==> config.mk <==
export PLATFORM = asap7
export DESIGN_NAME = instruction_encoder_flat
export DESIGN_NICKNAME = d
export VERILOG_FILES = /design/src/rtl/instruction_encoder_if.sv /design/src/rtl/instruction_encoder.sv /design/src/flat_wrapper.sv
export SDC_FILE = /design/constraint.sdc
export NUM_CORES = 1
export LEC_CHECK = 0
export ABC_AREA = 1
export ABC_CLOCK_PERIOD_IN_PS = 340
export BUFFER_PORTS_ARGS = -buffer_cell BUFx2_ASAP7_75t_R
export CAP_MARGIN = 25
export CORE_AREA = 1 1 11 11.2
export CORNER = TC
export DETAILED_ROUTE_END_ITERATION = 8
export DIE_AREA = 0 0 12 12.2
export PLACE_DENSITY = 0.76
export REMOVE_ABC_BUFFERS = 1
export SETUP_SLACK_MARGIN = 15.0
export SLEW_MARGIN = 20
export SYNTH_ARGS = -nofsm -noshare
export SYNTH_HDL_FRONTEND = slang
export SYNTH_SLANG_ARGS = --single-unit
==> constraint.sdc <==
# times in ps, capacitances in fF
create_clock -name clk -period 340 [get_ports clk]
set_input_delay 0 -clock clk [delete_from_list [all_inputs] [get_ports clk]]
set_output_delay 0 -clock clk [all_outputs]
set_load 5 [all_outputs]
==> src/rtl/instruction_encoder_if.sv <==
// Field-level instruction input, instruction-memory write port and status for instruction_encoder.
// Checksum exists only when ENCODER_CHECKSUM_EN is defined.
interface instruction_encoder_if #(
    parameter int ADDR_W = 6
);
    logic              Start;
    logic [ADDR_W-1:0] BaseAddr;
    logic [ADDR_W:0]   Count;
    logic              InValid;
    logic              InReady;
    logic [2:0]        Kind;
    logic [4:0]        Rs;
    logic [4:0]        Rt;
    logic [4:0]        Rd;
    logic [5:0]        Funct;
    logic [15:0]       Imm;
    logic [25:0]       Target;
    logic              MemWE;
    logic [ADDR_W-1:0] MemAddr;
    logic [31:0]       MemWData;
    logic              Busy;
    logic              Done;
    logic              Error;
`ifdef ENCODER_CHECKSUM_EN
    logic [31:0]       Checksum;
`endif

    modport slave (
        input  Start, BaseAddr, Count, InValid, Kind, Rs, Rt, Rd, Funct, Imm, Target,
        output InReady, MemWE, MemAddr, MemWData, Busy, Done, Error
`ifdef ENCODER_CHECKSUM_EN
        , output Checksum
`endif
    );

    modport master (
        output Start, BaseAddr, Count, InValid, Kind, Rs, Rt, Rd, Funct, Imm, Target,
        input  InReady, MemWE, MemAddr, MemWData, Busy, Done, Error
`ifdef ENCODER_CHECKSUM_EN
        , input Checksum
`endif
    );
endinterface

==> src/rtl/instruction_encoder.sv <==
// Packs MIPS instruction fields into 32-bit words and writes them to consecutive instruction-memory
// addresses. Optional XOR checksum of written words is enabled by ENCODER_CHECKSUM_EN.
module instruction_encoder #(
    parameter int ADDR_W = 6
) (
    input  logic                 clk,
    input  logic                 reset,
    instruction_encoder_if.slave bus
);
    typedef enum logic [1:0] {
        S_IDLE  = 2'd0,
        S_LOAD  = 2'd1,
        S_FLUSH = 2'd2,
        S_DONE  = 2'd3
    } state_t;

    state_t            r_state;
    logic [ADDR_W-1:0] r_addr;
    logic [ADDR_W:0]   r_rem;
    logic              r_in_ready;
    logic              r_mem_we;
    logic [ADDR_W-1:0] r_mem_addr;
    logic [31:0]       r_mem_wdata;
    logic              r_busy;
    logic              r_done;
    logic              r_error;
`ifdef ENCODER_CHECKSUM_EN
    logic [31:0]       r_csum;
`endif

    logic [31:0] w_word;
    logic        w_illegal;
    logic        w_xfer;

    // Field packing for the opcodes the control decoder recognises; anything else becomes a nop.
    always_comb begin
        w_word    = 32'h0000_0000;
        w_illegal = 1'b0;
        case (bus.Kind)
            3'd0:    w_word = {6'b000000, bus.Rs, bus.Rt, bus.Rd, 5'b00000, bus.Funct};
            3'd1:    w_word = {6'b100011, bus.Rs, bus.Rt, bus.Imm};
            3'd2:    w_word = {6'b101011, bus.Rs, bus.Rt, bus.Imm};
            3'd3:    w_word = {6'b000100, bus.Rs, bus.Rt, bus.Imm};
            3'd4:    w_word = {6'b001000, bus.Rs, bus.Rt, bus.Imm};
            3'd5:    w_word = {6'b000010, bus.Target};
            default: w_illegal = 1'b1;
        endcase
    end

    assign w_xfer = bus.InValid & r_in_ready;

    always_ff @(posedge clk) begin
        if (reset) begin
            r_state     <= S_IDLE;
            r_addr      <= '0;
            r_rem       <= '0;
            r_in_ready  <= 1'b0;
            r_mem_we    <= 1'b0;
            r_mem_addr  <= '0;
            r_mem_wdata <= 32'h0000_0000;
            r_busy      <= 1'b0;
            r_done      <= 1'b0;
            r_error     <= 1'b0;
`ifdef ENCODER_CHECKSUM_EN
            r_csum      <= 32'h0000_0000;
`endif
        end else begin
            r_mem_we <= 1'b0;
            r_done   <= 1'b0;
            case (r_state)
                S_IDLE: begin
                    if (bus.Start) begin
                        r_error <= 1'b0;
`ifdef ENCODER_CHECKSUM_EN
                        r_csum  <= 32'h0000_0000;
`endif
                        if (bus.Count != '0) begin
                            r_state    <= S_LOAD;
                            r_addr     <= bus.BaseAddr;
                            r_rem      <= bus.Count;
                            r_in_ready <= 1'b1;
                            r_busy     <= 1'b1;
                        end else begin
                            r_state <= S_DONE;
                            r_done  <= 1'b1;
                        end
                    end
                end
                S_LOAD: begin
                    if (w_xfer) begin
                        r_mem_we    <= 1'b1;
                        r_mem_addr  <= r_addr;
                        r_mem_wdata <= w_word;
                        r_addr      <= r_addr + ADDR_W'(1);
                        r_rem       <= r_rem - (ADDR_W+1)'(1);
                        if (w_illegal) r_error <= 1'b1;
`ifdef ENCODER_CHECKSUM_EN
                        r_csum      <= r_csum ^ w_word;
`endif
                        // Last word: stop accepting now so the write drains during FLUSH.
                        if (r_rem == (ADDR_W+1)'(1)) begin
                            r_state    <= S_FLUSH;
                            r_in_ready <= 1'b0;
                        end
                    end
                end
                S_FLUSH: begin
                    r_state <= S_DONE;
                    r_done  <= 1'b1;
                    r_busy  <= 1'b0;
                end
                S_DONE: begin
                    r_state <= S_IDLE;
                end
                default: begin
                    r_state <= S_IDLE;
                end
            endcase
        end
    end

    assign bus.InReady  = r_in_ready;
    assign bus.MemWE    = r_mem_we;
    assign bus.MemAddr  = r_mem_addr;
    assign bus.MemWData = r_mem_wdata;
    assign bus.Busy     = r_busy;
    assign bus.Done     = r_done;
    assign bus.Error    = r_error;
`ifdef ENCODER_CHECKSUM_EN
    assign bus.Checksum = r_csum;
`endif
endmodule

==> src/flat_wrapper.sv <==
// flat-port wrapper written by rule: the top's interface ports become plain ports
module instruction_encoder_flat 
#(
    parameter int ADDR_W = 6
)
  (clk, reset, bus_Start, bus_BaseAddr, bus_Count, bus_InValid, bus_Kind, bus_Rs, bus_Rt, bus_Rd, bus_Funct, bus_Imm, bus_Target, bus_InReady, bus_MemWE, bus_MemAddr, bus_MemWData, bus_Busy, bus_Done, bus_Error);
  instruction_encoder_if #(.ADDR_W(ADDR_W)) bus_i ();
  input  logic clk;
  input  logic reset;
  input wire logic [$bits(bus_i.Start)-1:0] bus_Start;
  input wire logic [$bits(bus_i.BaseAddr)-1:0] bus_BaseAddr;
  input wire logic [$bits(bus_i.Count)-1:0] bus_Count;
  input wire logic [$bits(bus_i.InValid)-1:0] bus_InValid;
  input wire logic [$bits(bus_i.Kind)-1:0] bus_Kind;
  input wire logic [$bits(bus_i.Rs)-1:0] bus_Rs;
  input wire logic [$bits(bus_i.Rt)-1:0] bus_Rt;
  input wire logic [$bits(bus_i.Rd)-1:0] bus_Rd;
  input wire logic [$bits(bus_i.Funct)-1:0] bus_Funct;
  input wire logic [$bits(bus_i.Imm)-1:0] bus_Imm;
  input wire logic [$bits(bus_i.Target)-1:0] bus_Target;
  output wire logic [$bits(bus_i.InReady)-1:0] bus_InReady;
  output wire logic [$bits(bus_i.MemWE)-1:0] bus_MemWE;
  output wire logic [$bits(bus_i.MemAddr)-1:0] bus_MemAddr;
  output wire logic [$bits(bus_i.MemWData)-1:0] bus_MemWData;
  output wire logic [$bits(bus_i.Busy)-1:0] bus_Busy;
  output wire logic [$bits(bus_i.Done)-1:0] bus_Done;
  output wire logic [$bits(bus_i.Error)-1:0] bus_Error;
  assign bus_i.Start = bus_Start;
  assign bus_i.BaseAddr = bus_BaseAddr;
  assign bus_i.Count = bus_Count;
  assign bus_i.InValid = bus_InValid;
  assign bus_i.Kind = bus_Kind;
  assign bus_i.Rs = bus_Rs;
  assign bus_i.Rt = bus_Rt;
  assign bus_i.Rd = bus_Rd;
  assign bus_i.Funct = bus_Funct;
  assign bus_i.Imm = bus_Imm;
  assign bus_i.Target = bus_Target;
  assign bus_InReady = bus_i.InReady;
  assign bus_MemWE = bus_i.MemWE;
  assign bus_MemAddr = bus_i.MemAddr;
  assign bus_MemWData = bus_i.MemWData;
  assign bus_Busy = bus_i.Busy;
  assign bus_Done = bus_i.Done;
  assign bus_Error = bus_i.Error;
  instruction_encoder #(.ADDR_W(ADDR_W)) u_core (.clk(clk), .reset(reset), .bus(bus_i));
endmodule
# After elaboration in Yosys (flattened, before gate mapping)
# Index checks and enable logic that the tools add are counted.
[totals] reg_bits=58 output_inout_bits=43 wordCells=69
[op_classes] add_sub_neg=2 n_eq_ne=14 mux=28 bitwise=2 n_reduce_logical=13
[op_table] op="$pmux 32 s6" count=1
[op_table] op="$mux 7" count=3
[op_table] op="$mux 6" count=3
[op_table] op="$pmux 7 s2" count=1
[op_table] op="$pmux 6 s2" count=1
[op_table] op="$mux 1" count=10
[op_table] op="$mux 2" count=4
[op_table] op="$pmux 1 s2" count=4
[op_table] op="$pmux 2 s4" count=1
[op_table] op="$reduce_and 4->1" count=2
[op_table] op="$eq 7x1->1 const B" count=1
[op_table] op="$reduce_bool 7->1" count=1
[op_table] op="$sub 7x1->7 const B" count=1
[op_table] op="$add 6x1->6 const B" count=1
[op_table] op="$eq 3x2->1 const B" count=2
[op_table] op="$eq 3x3->1 const B" count=2
[op_table] op="$ne 2x1->1 const B" count=3
[op_table] op="$reduce_and 3->1" count=2
[op_table] op="$reduce_or 6->1" count=1
[op_table] op="$reduce_and 5->1" count=1
[op_table] op="$eq 2x2->1 const B" count=2
[op_table] op="$ne 2x2->1 const B" count=2
[op_table] op="$reduce_bool 2->1" count=2
[op_table] op="$eq 3x1->1 const B" count=1
[op_table] op="7 further kinds" count=7

# Depth between registers and ports, before layout
# Gate-level depths: netlist of the first run.
[logic_depth] depth_word=5 ltp_mapped=9

# Worst setup path before layout of the first run
# No wires, ideal clock.
[synth_timing] path_kind="register to register" start="register u_core.r_state[0]" end="register u_core.r_rem[0]" setup_ps=21.1 arrival_ps=248.5 slack_ps=70.4 path_stages_with_launch=10 path_cell_list="DFFHQNx1 INVx2 NAND2x2 NOR2x2 NOR2x2 INVx2 NAND2x2 BUFx6f OAI21x1 AOI21x1"
[synth_via] elab_chain_cells=3
[synth_lines] element="start: declaration" line_no="instruction_encoder.sv:17" source="state_t r_state;"
[synth_lines] element="start signal: assignment" line_no="instruction_encoder.sv:54" source="r_state <= S_IDLE;"
[synth_lines] element="start signal: assignment" line_no="instruction_encoder.sv:78" source="r_state <= S_LOAD;"
[synth_lines] element="start signal: assignment" line_no="instruction_encoder.sv:84" source="r_state <= S_DONE;"
[synth_lines] element="$eq 2x1->1 / $logic_not 2->1 (equally long branches)" line_no="instruction_encoder.sv:70" source="case (r_state)"
[synth_lines] element="$ne 2x1->1 (no line) (tied with other cells)"
[synth_lines] element="$reduce_and 4->1 (no line)"
[synth_lines] element="end signal: assignment" line_no="instruction_encoder.sv:80" source="r_rem <= bus.Count;"
[synth_lines] element="end signal: assignment" line_no="instruction_encoder.sv:95" source="r_rem <= r_rem - (ADDR_W+1)'(1);"
[synth_lines] element="end: declaration" line_no="instruction_encoder.sv:19" source="logic [ADDR_W:0] r_rem;"
# Parallel ways exist; a longest one is shown, timed or not.
# A chain may end at the register's enable or synchronous reset.

# Final worst setup path of the first run
[layout_timing] start="register u_core.r_state[0]" end="register u_core.r_mem_wdata[11] (netlist: u_core.bus.MemWData[11])"
[layout_via] elab_chain_cells=2
[layout_lines] element="$eq 2x1->1" line_no="instruction_encoder.sv:70"
[layout_lines] element="$reduce_and 2->1 (no line)"
[layout_lines] element="end signal: assignment" line_no="instruction_encoder.sv:93" source="r_mem_wdata <= w_word;"
[layout_lines] element="end: declaration" line_no="instruction_encoder.sv:23" source="logic [31:0] r_mem_wdata;"
# Every way passes these cells.

==> impl_metrics.py, run 1 <==
metrics = {
    "floorplanning": {
        "fp.dieH_um": 12.2,
        "dieArea_sq_um": 146,
        "pin_count": 126,
        "core_sq_um": 99.3,
        "rows": 37,
        "die_x_um": 12,
        "initial_core_util": 0.484,
    },
    "timing": {
        "hold_viol": 0,
        "period_minus_slack_ps": 317,
        "slew_viol_final": 0,
        "setup_viol": 0,
        "finalCritPeriodShare": 0.931,
        "finalSetupTns_ps": 0,
        "max_clock_freq_mhz": 3160,
        "worst_pin_slew_ps": 169,
        "grt_setup_unrepaired": "no",
        "worst_slack_ps": 23.4,
        "skew_ps": 6.48,
        "whs_ps": 1.98,
        "maxSlewHeadroom": 0.472,
    },
    "synth": {
        "ys_top_cells_by_count": "63 x INVx1, 56 x DFFHQNx1, 51 x AO21x1",
        "synth_seq_cells": 56,
        "syn_area_per_cell_sq_um": 0.120,
        "syn_area_sq_um": 48.1,
        "synth_top_area_frac": 0.340,
        "yosys.area.top_type": "DFFHQNx1",
        "ys_warn_count": 1,
        "synth.area.top_cells": "DFFHQNx1 34%, AOI21x1 12%, AO21x1 9.3%, NAND2x1 6.0%, INVx1 5.7%",
        "ys_async_sr_fraction": 0,
        "synthFlopType": "DFFHQNx1",
        "postSynthCellCount": 401,
        "synth-seq-area-share": 0.340,
        "synth.distinct_cells": 29,
        "yosysMostFrequentCell": "INVx1",
    },
    "cts": {
        "cts_buffer_depth": 2,
        "cts_tree": "built",
        "clock_latency_ps": 62,
        "cts.reportedPaths.clkPinSlew_ps": 58,
        "htree_levels": 2,
        "cts_root_buf": "BUFx2",
        "cts_resized": 0,
        "cts.sinks": 56,
        "cts_made_buffers": 5,
    },
    "route": {
        "wl_m2_um": 449,
        "drc_errors": 0,
        "routed_wl_um": 1530,
        "drtPass1Iterations": 4,
        "wl_m4_um": 169,
        "m3_length_um": 817,
        "vias_per_cell": 6.27,
        "avgRoutedWirePerCell_um": 1.94,
        "drt_iter0_drc": 114,
        "num_vias": 4937,
        "ant_nets": 0,
    },
    "worst_setup_path": {
        "path_class": "reg2reg",
        "arrival_ps": 369,
        "r2r_slack_ps": 23,
        "end_kind": "register",
        "required_ps": 392,
        "path_max_fanout": 25,
        "startpoint_type": "register",
    },
    "grt": {
        "grt_pass1_wl_um": 1980,
        "grt_pass1_vias": 4404,
        "grt_max_degree": 32,
        "grt_use_total": 0.102,
        "grt_overflow_total": 0,
    },
    "layout": {
        "drive_gt1_frac": 0.541,
        "diodes": 0,
        "syn2layout_area_growth_pct": 52.7,
        "layout.nets": 796,
    },
    "placed_design": {
        "dp.final_hpwl_um": 802,
        "port_buffers": 124,
        "gp_congestion": 0.551,
        "place_ws_ps": 37.3,
    },
    "job": {
        "maxCapViolations": 0,
    },
    "power": {
        "p_per_area_nw_per_um2": 6840,
        "ir_worst_vdd_uv": 2740,
        "power_leakage_uw": 0.0681,
    },
    "worst_hold_path": {
        "hold_path_class": "in2reg",
    },
    "status": {
        "outcome": "completed",
    },
}
[critical path, stage by stage, from the launching register on]
cell and delay (ps):
DFFHQNx1 84, INVx2 25, NAND2x2 15, NOR2x2 18
INVx2 31, BUFx6f 41, AO21x1 33, AOI21x1 16
BUFx2 20, BUFx2 17
[routing by layer]
| layer | track usage | vias to the layer above | part of all wire |
|---|---|---|---|
| M7 | 0 | - | 0 |
| M6 | 0 | 0 | 0 |
| M5 | 0.0264 | 0 | 0.058 |
| M4 | 0.0495 | 100 | 0.11 |
| M3 | 0.228 | 367 | 0.54 |
| M2 | 0.187 | 2536 | 0.29 |
| M1 | - | 1934 | - |
[what timing repair did]
item	4_1_cts	5_1_grt
setup buffers	0	0
endpoints found under the hold margin	48	36
hold buffers	119	80
[final cells by class]
cell class	instances	area (sq um)
fillers	423	25.9
flip-flops and latches	56	16.3
inverters	67	3.02
well taps	74	2.16
clock buffers	6	0.569
multi-input cells	252	26.8
repair buffers	330	24.3
tie cells	1	0.0437
clock inverters	2	0.219
[cells in the final DEF, fill, tap and decap left out, drive strengths merged, types with 16 or more instances in the layout]
master,Yosys,routed
BUF,25,336
NOR2,24,24
AOI21,48,48
AND2,16,16
OA21,16,16
AO21,51,51
AOI22,18,18
NAND2,35,35
DFFHQN,56,56
INV,67,69
[kinds of logic after synthesis]
group	share of synthesized area
and+or+nand+nor	0.180
buffers and inverters	0.102
other	0.000910
AOI/OAI and AO/OA	0.360
DFF	0.340
xor gates and xnor gates	0.0167
[registers in the layout, summed over array words and instances (netlist names)]
name and cells:
u_core.r_state 2, u_core.r_rem 7, u_core.bus.InReady 1, u_core.bus.Busy 1, u_core.r_addr 6, u_core.bus.MemWData 30
u_core.bus.Error 1, u_core.bus.MemAddr 6, u_core.bus.Done 1, u_core.bus.MemWE 1
[worst paths after layout]
kind	startpoint	end	cells past startpoint
setup / recovery	u_core.r_state[0]	u_core.bus.MemWData[11]	9
hold / removal	bus_Rd[2]	u_core.bus.MemWData[13]	6
setup reg to reg	u_core.r_state[0]	u_core.bus.MemWData[11]	9
hold reg to reg	u_core.r_rem[0]	u_core.r_rem[0]	1
[where the power goes]
part | internal, uW | switching (uW)
registers | 210 | 9.67
logic | 84.6 | 95.7
clock network | 32.0 | 69.7
[through the flow]
step,utilization,instances,power (uW),instance area [sq um]
6_report,0.739,788,502,73.4
3_3_place_gp,0.585,581,367,58.1
3_5_place_dp,0.585,581,368,58.1
5_1_grt,0.739,788,514,73.4
2_1_floorplan,-,376,329,46.1
4_1_cts,0.681,708,481,67.5
(Power assumes the default switching activity.)
==> inputs of run 2 (changes only) <==
- REMOVE_ABC_BUFFERS: 1 -> not set
==> run 2 against run 1 <==
Global-route usage increased by 0.43 points. Worst setup slack improved by 9.3 ps. Wire length decreased by 1.7%. First-iteration DRC count decreased by 26%. Clock power decreased by 9%. Die area unchanged. Cell area decreased by 1.2%. Highest routed layer unchanged. Combinational power about the same. Final cell count decreased by 1.3%. Critical path depth unchanged. Register-to-register slack improved by 9 ps.
==> impl_metrics.py, run 2 (synthesis gave the netlist of run 1 again) <==
metrics = {
    "worst_setup_path": {
        "critical_path_buf_inv_count": 5,
        "r2r-end": "u_core.bus.MemWData[4]",
        "cp-endpoint": "u_core.bus.MemWData[4]",
        "critical_path.startpoint": "u_core.r_state[0]",
        "crit_chain": "INVx2, NAND2x2, NOR2x2, INVx2, BUFx3, AOI221x1, BUFx2, AOI21x1, BUFx2",
        "arrival_ps": 358,
        "startpoint_type": "register",
        "end_kind": "register",
        "slowest_delay_ps": 80,
        "critPathTopFamily": "buffers and inverters",
        "required_ps": 390,
        "timing.rr.start": "u_core.r_state[0]",
        "r2r_slack_ps": 33,
        "crit_cells": 9,
        "ff2ff_path_depth": 9,
        "path_max_fanout": 16,
        "path_class": "reg2reg",
        "cpMaxStageDelayCell": "DFFHQNx2",
    },
    "timing": {
        "setup_viol": 0,
        "max_clock_freq_mhz": 3250,
        "maxSlewHeadroom": 0.462,
        "worst_pin_slew_ps": 172,
        "skew_ps": 5.69,
        "hold_viol": 0,
        "worst_slack_ps": 32.6,
        "period_minus_slack_ps": 307,
        "slew_viol_final": 0,
        "finalSetupTns_ps": 0,
        "grt_setup_unrepaired": "no",
        "finalCritPeriodShare": 0.904,
    },
    "layout": {
        "final_cell_mix": "319 x BUFx2, 62 x INVx1, 55 x DFFHQNx1",
        "final_common_cell": "BUFx2",
        "syn2layout_area_growth_pct": 50.8,
        "layout.nets": 786,
        "largest_register_ffs": 30,
        "drive_gt1_frac": 0.536,
        "final_cell_area_sq_um": 72.5,
        "diodes": 0,
    },
    "power": {
        "seq_power_share": 0.447,
        "power_leakage_uw": 0.0668,
        "ir_worst_vdd_uv": 3080,
        "p_clk_frac": 0.189,
        "p_comb_frac": 0.364,
        "p_sw_frac": 0.339,
        "power_uw": 492,
        "p_int_uw": 325,
        "p_per_area_nw_per_um2": 6790,
        "switchingPower_uw": 167,
    },
    "route": {
        "routed_wl_um": 1500,
        "ant_nets": 0,
        "vias_per_cell": 6.42,
        "drt_iter0_drc": 84,
        "drc_errors": 0,
        "drtPass1Iterations": 4,
        "avgRoutedWirePerCell_um": 1.93,
        "num_vias": 4994,
    },
    "cts": {
        "clock_latency_ps": 59,
        "cts.sinks": 56,
        "cts_made_buffers": 5,
        "cts_buffer_depth": 2,
        "postCtsSetupRepairBufs": 0,
        "htree_levels": 2,
        "cts_root_buf": "BUFx2",
        "cts.reportedPaths.clkPinSlew_ps": 52,
        "cts_tree": "built",
    },
    "worst_hold_path": {
        "hold_path_class": "in2reg",
        "hold_start": "bus_InValid",
    },
    "placed_design": {
        "port_buffers": 124,
        "place_ws_ps": 36.0,
        "dp.final_hpwl_um": 819,
        "postPlaceCellArea_sq_um": 58.0,
        "gp_congestion": 0.526,
    },
    "floorplanning": {
        "fp.dieH_um": 12.2,
        "initial_core_util": 0.484,
        "pin_count": 126,
        "rows": 37,
        "dieArea_sq_um": 146,
        "core_sq_um": 99.3,
        "die_x_um": 12,
    },
    "grt": {
        "grt_pass1_vias": 4327,
        "grt_use_total": 0.106,
        "grt_overflow_total": 0,
        "grt_max_degree": 37,
        "grt_pass1_wl_um": 2060,
    },
    "status": {
        "outcome": "completed",
    },
    "job": {
        "maxCapViolations": 0,
    },
    "synth": {
        "synth_nets": 484,
    },
}
run 2: changes by cell type in the layout (fill, tap and decap cells not counted), sizes merged:
| cell | change |
|---|---|
| BUF | -9 |
| INV | -1 |
run 2: how the worst min path moves through the flow:
| stage | depth (start not counted) | end | slack [ps] |
|---|---|---|---|
| detailed placement | 3 | u_core.bus.MemWData[21] | 25 |
| floorplan | 2 | u_core.bus.MemWData[11] | 6 |
| global route | 6 | u_core.bus.MemWData[22] | 0.09 |
| finish | 5 | u_core.bus.MemWData[29] | 2 |
| CTS | 4 | u_core.bus.MemWData[1] | -32 |
| global placement | 3 | u_core.bus.MemWData[18] | 24 |
run 2: what timing repair did:
action                                 4_1_cts  5_1_grt
gates resized for setup                      0        1
endpoints found under the hold margin       51       36
hold buffers                               120       69
setup endpoints to repair                    0        2
run 2: power groups by stage:
| stage | combinational, uW | clock (uW) | sequential (uW) |
|---|---|---|---|
| floorplan | 109 | 0 | 227 |
| global placement | 138 | 0 | 228 |
| CTS | 162 | 94.1 | 219 |
| global route | 186 | 98.1 | 220 |
| detailed placement | 140 | 0 | 228 |
| finish | 179 | 93.2 | 220 |
run 2: final cells by class:
class,count,area [sq um]
multi-input combinational,252,26.8
timing repair buffer,320,23.4
inverter,67,3.02
tie,1,0.0437
fill,408,26.8
clock buffer,7,0.642
sequential,56,16.3
tap,74,2.16
clock inverter,1,0.0729
run 2: worst reg2reg max path, delay by kind of cell, from the launching register on:
kind	cells	stage delay (ps)
flip-flops	1	80
AND/OR/NAND/NOR	2	38
buffers and inverters	5	142
AO/OA/AOI/OAI	2	39
run 2: metal layers:
metal  GRT usage  share of wire  wire length, um
M2         0.238           0.34              516
M3         0.216           0.50              743
M4        0.0334           0.13              196
M5        0.0281          0.029               44
M6             0              0                0
M7             0              0                0
run 2: per-stage QoR:
| step | utilization | cells | hold WS [ps] |
|---|---|---|---|
| after floorplan | - | 401 | 5.81 |
| after global placement | 0.584 | 581 | 24.4 |
| after detailed placement | 0.584 | 581 | 24.8 |
| after CTS | 0.679 | 709 | -31.6 |
| after global routing | 0.730 | 778 | 0.0851 |
| final | 0.730 | 778 | 1.66 |
